$ cat config.mk
export PLATFORM = ihp-sg13g2
export DESIGN_NAME = punc_lsu
export DESIGN_NICKNAME = d
export VERILOG_FILES = /design/src/rtl/punc_lsu_pkg.sv /design/src/rtl/punc_lsu_addr_gen.sv /design/src/rtl/punc_lsu.sv
export SDC_FILE = /design/constraint.sdc
export NUM_CORES = 1
export LEC_CHECK = 0
export ABC_AREA = 1
export BUFFER_PORTS_ARGS = -buffer_cell sg13g2_buf_4
export CAP_MARGIN = 20
export CORE_AREA = 20 20 129 143
export DETAILED_ROUTE_END_ITERATION = 7
export DIE_AREA = 0 0 149 163
export PLACE_DENSITY_LB_ADDON = 0.12
export SLEW_MARGIN = 25
export SYNTH_ARGS = -nofsm -noshare
export SYNTH_HDL_FRONTEND = slang
export SYNTH_HIERARCHICAL = 1
export SYNTH_SLANG_ARGS = --single-unit
$ cat constraint.sdc
create_clock -name clk -period 3.15 [get_ports clk]
set_input_delay 0.315 -clock clk [delete_from_list [all_inputs] [get_ports clk]]
set_output_delay 0.315 -clock clk [all_outputs]
set_load 0.01 [all_outputs]
$ cat src/rtl/punc_lsu_pkg.sv
// Shared types for the PUnC load/store unit.
// Op codes and FSM state encodings.
package punc_lsu_pkg;

  typedef enum logic [1:0] {
    LSU_OP_LD  = 2'b00,
    LSU_OP_ST  = 2'b01,
    LSU_OP_LDI = 2'b10,
    LSU_OP_STI = 2'b11
  } lsu_op_e;

  typedef enum logic [2:0] {
    LSU_IDLE = 3'd0,
    LSU_RD   = 3'd1,
    LSU_WAIT = 3'd2,
    LSU_WR   = 3'd3,
    LSU_RESP = 3'd4
  } lsu_state_e;

endpackage

$ cat src/rtl/punc_lsu_addr_gen.sv
// Effective address (base + sign-extended offset, wrapping)
// and out-of-range flags for the effective address and a pointer.
module punc_lsu_addr_gen #(
  parameter int ADDR_W    = 16,
  parameter int OFF_W     = 9,
  parameter int MEM_DEPTH = 1024
) (
  input  logic [ADDR_W-1:0] base,
  input  logic [OFF_W-1:0]  off,
  input  logic [ADDR_W-1:0] ptr,
  output logic [ADDR_W-1:0] addr,
  output logic              addr_oob,
  output logic              ptr_oob
);

  logic [ADDR_W-1:0] off_ext;

  assign off_ext  = {{(ADDR_W-OFF_W){off[OFF_W-1]}}, off};
  assign addr     = base + off_ext;
  assign addr_oob = 64'(addr) >= 64'(MEM_DEPTH);
  assign ptr_oob  = 64'(ptr) >= 64'(MEM_DEPTH);

endmodule

$ cat src/rtl/punc_lsu.sv
// PUnC load/store unit: LD/ST/LDI/STI over a 1-cycle sync memory.
// Optional bounds checking with `define PUNC_LSU_BOUNDS_EN.
module punc_lsu
  import punc_lsu_pkg::*;
#(
  parameter int DATA_W    = 16,
  parameter int ADDR_W    = 16,
  parameter int OFF_W     = 9,
  parameter int MEM_DEPTH = 1024
) (
  input  logic              clk,
  input  logic              rst_n,
  input  logic              req_valid,
  output logic              req_ready,
  input  logic [1:0]        req_op,
  input  logic [ADDR_W-1:0] req_base,
  input  logic [OFF_W-1:0]  req_off,
  input  logic [DATA_W-1:0] req_wdata,
  output logic              rsp_valid,
  input  logic              rsp_ready,
  output logic [DATA_W-1:0] rsp_data,
  output logic [2:0]        rsp_nzp,
  output logic              rsp_err,
  output logic              mem_re,
  output logic [ADDR_W-1:0] mem_r_addr,
  input  logic [DATA_W-1:0] mem_r_data,
  output logic              mem_w_en,
  output logic [ADDR_W-1:0] mem_w_addr,
  output logic [DATA_W-1:0] mem_w_data
);

`ifdef PUNC_LSU_BOUNDS_EN
  localparam bit BOUNDS_EN = 1'b1;
`else
  localparam bit BOUNDS_EN = 1'b0;
`endif

  lsu_state_e        state_q, state_d;
  lsu_op_e           op_q;
  logic              ind_q;
  logic [ADDR_W-1:0] addr_q;
  logic [DATA_W-1:0] data_q;
  logic [DATA_W-1:0] wdata_q;
  logic [2:0]        nzp_q;
  logic              err_q;

  logic [ADDR_W-1:0] ea;
  logic              ea_oob;
  logic              ptr_oob;
  logic              accept;
  logic              ea_bad;
  logic              ptr_bad;
  logic [2:0]        rd_nzp;

  punc_lsu_addr_gen #(
    .ADDR_W   (ADDR_W),
    .OFF_W    (OFF_W),
    .MEM_DEPTH(MEM_DEPTH)
  ) u_addr_gen (
    .base    (req_base),
    .off     (req_off),
    .ptr     (mem_r_data[ADDR_W-1:0]),
    .addr    (ea),
    .addr_oob(ea_oob),
    .ptr_oob (ptr_oob)
  );

  assign accept  = req_valid && (state_q == LSU_IDLE);
  assign ea_bad  = BOUNDS_EN && ea_oob;
  assign ptr_bad = BOUNDS_EN && ptr_oob;

  always_comb begin
    rd_nzp    = 3'b000;
    rd_nzp[2] = mem_r_data[DATA_W-1];
    rd_nzp[1] = (mem_r_data == '0);
    rd_nzp[0] = ~rd_nzp[2] & ~rd_nzp[1];
  end

  always_comb begin
    state_d = state_q;
    unique case (state_q)
      LSU_IDLE: begin
        if (req_valid) begin
          if (ea_bad)
            state_d = LSU_RESP;
          else if (lsu_op_e'(req_op) == LSU_OP_ST)
            state_d = LSU_WR;
          else
            state_d = LSU_RD;
        end
      end
      LSU_RD:   state_d = LSU_WAIT;
      LSU_WAIT: begin
        if (!ind_q)
          state_d = LSU_RESP;
        else if (ptr_bad)
          state_d = LSU_RESP;
        else if (op_q == LSU_OP_STI)
          state_d = LSU_WR;
        else
          state_d = LSU_RD;
      end
      LSU_WR:   state_d = LSU_RESP;
      LSU_RESP: if (rsp_ready) state_d = LSU_IDLE;
      default:  state_d = LSU_IDLE;
    endcase
  end

  always_ff @(posedge clk or negedge rst_n) begin
    if (!rst_n) begin
      state_q <= LSU_IDLE;
      op_q    <= LSU_OP_LD;
      ind_q   <= 1'b0;
      addr_q  <= '0;
      data_q  <= '0;
      wdata_q <= '0;
      nzp_q   <= 3'b000;
      err_q   <= 1'b0;
    end else begin
      state_q <= state_d;
      if (accept) begin
        op_q    <= lsu_op_e'(req_op);
        ind_q   <= req_op[1];
        addr_q  <= ea;
        wdata_q <= req_wdata;
        data_q  <= '0;
        nzp_q   <= 3'b000;
        err_q   <= ea_bad;
      end else if (state_q == LSU_WAIT) begin
        if (ind_q) begin
          // first read of an indirect op returns the pointer
          ind_q  <= 1'b0;
          addr_q <= mem_r_data[ADDR_W-1:0];
          err_q  <= ptr_bad;
        end else begin
          data_q <= mem_r_data;
          nzp_q  <= rd_nzp;
        end
      end
    end
  end

  assign req_ready  = (state_q == LSU_IDLE);
  assign rsp_valid  = (state_q == LSU_RESP);
  assign rsp_data   = data_q;
  assign rsp_nzp    = nzp_q;
  assign mem_re     = (state_q == LSU_RD);
  assign mem_r_addr = mem_re ? addr_q : '0;
  assign mem_w_en   = (state_q == LSU_WR);
  assign mem_w_addr = mem_w_en ? addr_q : '0;
  assign mem_w_data = mem_w_en ? wdata_q : '0;

`ifdef PUNC_LSU_BOUNDS_EN
  assign rsp_err = err_q;
`else
  assign rsp_err = 1'b0;
`endif

endmodule

==> results by group <==
Logic synthesis
  – YS warnings: 4
  – Syn nets: 516
  – Post-synthesis cell count: between 400 and 500
  – Syn_area_per_cell: 14.0 um2
  – Netlist Area Pre-Place: ~6300 um2

Drt
  – Post-DRT Antenna Nets: 0
  – Initial drt markers: 85
  – Metal2 Wirelength: 7260 um
  – Total wire length: between 10,000 and 15,000 um
  – DR vias: roughly 3,200
  – WL Metal3: around 6700 um
  – Uppermost layer routed: Metal4
  – DRC violations left: 0
  – Vias per cell: about 5.3
  – Metal4 WL post-DR: roughly 96 um
  – DRT Pass-1 Iters: 4
  – Post-DR wirelength/cell: between 20 and 25 um

Place
  – Placed instance area: a little over 8000 um2
  – Final Wtd Congestion: ~0.54
  – Dpl ws: 1.01 ns
  – I/O Buffers: 133
  – Post-DP HPWL: roughly 12,000 um

Timing
  – Clock Skews: roughly 0.009 ns
  – Final min period: between 2 and 2.5 ns
  – Normalized max-slew margin: between 80 and 90%
  – Final hold vios: 0
  – Transition time of the tightest slew-check pin: between 0.2 and 0.3 ns
  – Final setup viols: 0
  – Fin crit share: roughly 66%
  – Max-fanout violation count: 0
  – Max-slew violations: 0
  – Setup WS post-layout: ~1.1 ns
  – Final TNS setup: 0 ns
  – RSZ-0062 raised after global routing: false
  – Achievable Freq: approximately 480 MHz

Clock tree
  – Total CTS buffers: 9
  – # clock sinks: 56
  – CTS root buf: buf_4
  – Post-CTS Resized: 0
  – Worst-path clk slew: ~0.05 ns
  – # hold bufs at CTS: 0
  – Htree depth: 3
  – CTS tree: built
  – Postcts setup bufs: 0
  – Clk Latency, worst-skew pair: roughly 0.24 ns
  – Worst-case clock buffer depth: 2

Setup path
  – CP startpoint kind: flip-flop
  – CP required: ~2.8 ns
  – Crit end category: output port
  – Crit-path slowest cell: dfrbpq_1
  – Crit path max fanout: 8
  – Crit Path Class: reg -> out
  – Delay-heaviest family, CP: buffers and inverters
  – Arrival time at the worst endpoint: around 1.8 ns
  – Worst path bufs/invs: 7
  – Worst-path cell chain: inv_1 -> nor3_2 -> inv_1 -> buf_1 -> buf_1 -> buf_1 -> buf_1 -> nor2_1 -> buf_4
  – CP peak stage delay: ~0.25 ns
  – Crit-path most repeated cell: buf_1

Pwr
  – LEAKAGE: 329 nW
  – VDD IR-drop max: between 4 and 5 mV
  – Power Dens Cells: 336 nW/um2

Die
  – Starting Density: ~50%
  – Tapcell count: 0
  – # IOs: about 140
  – CORE AREA: approximately 13,000 um2
  – Die Span Y: 163 um
  – Die width: roughly 150 um
  – DIE AREA: approximately 24,000 um2
  – Row count: 31

Cells and area
  – Share of cells above drive strength 1: between 20% and 30%
  – # diodes: 0
  – Post-Layout Inst Area: between 8000 and 9000 um2
  – Fillers: between 600 and 700
  – NumNets Final: ~670
  – Final design utilization: between 60% and 70%
  – Area grow syn2layout: 32.2%

Outcome
  – Status: complete, no violations

GRT
  – GR Util All Layers: roughly 8.0%
  – Initial antenna violation count: 0
  – Largest net degree at the start of global routing: 9
  – First-pass GRT wire length: roughly 22,000 um
  – Vias in the first global route: between 3,000 and 4,000
  – Total grt overflow: 0

Worst hold path
  – HP Class: in -> reg

Run
  – MaxCap Viol Count: 0
-- state kept, by name, indices dropped and copies added, names as in the netlist --
register	flops
ind_q	1
rsp_data	16
wdata_q	16
op_q	2
rsp_nzp	2
addr_q	16
state_q	3
-- metal layers --
layer   vias to the layer above  track usage (%)
Metal2                     1404             19.2
Metal5                        -                0
Metal4                        0                0
Metal1                     1805                -
Metal3                       20             13.4
-- where the power goes --
| group | internal, mW | switching [mW] |
|---|---|---|
| Combinational | 0.523 | 0.511 |
| Sequential | 1.42 | 0.114 |
| Clock | 0.105 | 0.137 |
-- tightest hold or removal path: cells and delay by family --
kind / cells / cell delay (ns)
AO/OA/AOI/OAI: 1 / 0.06
buffers and inverters: 2 / 0.10
-- through the flow --
step	cells	hold slack, ns	power (mW)
2_1_floorplan	453	0.268	2.17
5_1_grt	608	0.241	2.98
3_3_place_gp	599	0.283	2.57
3_5_place_dp	599	0.290	2.59
4_1_cts	608	0.257	2.84
6_report	608	0.269	2.81
-- cell type report --
type	instances	area [um2]	share of cell area (%)
Multi-Input combinational cell	332	3060	36.5
Sequential cell	56	2740	32.8
Timing Repair Buffer	173	2220	26.6
Inverter	37	207	2.47
Clock buffer	9	131	1.56
Tie cell	1	7.26	0.0868
-- worst paths after layout --
kind                              start        endpoint  slack [ns]  cells past startpoint
setup / recovery             state_q[0]  mem_w_addr[11]        1.08                      9
hold / removal                req_op[1]           ind_q        0.27                      3
setup reg to reg             state_q[0]     wdata_q[14]        1.42                      7
hold reg to reg            rsp_data[10]    rsp_data[10]        0.30                      2
max in group asynchronous         rst_n      addr_q[10]        2.04                      4
min in group asynchronous         rst_n    rsp_data[15]        0.28                      1
-- cell usage in the layout (no fill, tap or decap), drive strengths merged --
cell    instances
tielo           1
mux2           16
inv            37
nor3            3
a21oi           3
xor2           12
nor2b          19
nand2         120
nand2b          4
nand3          43
xnor2           9
dfrbpq         56
or2             5
buf           182
o21ai          28
nand3b          1
nor2           51
nand4          18
(Power assumes the default switching activity.)
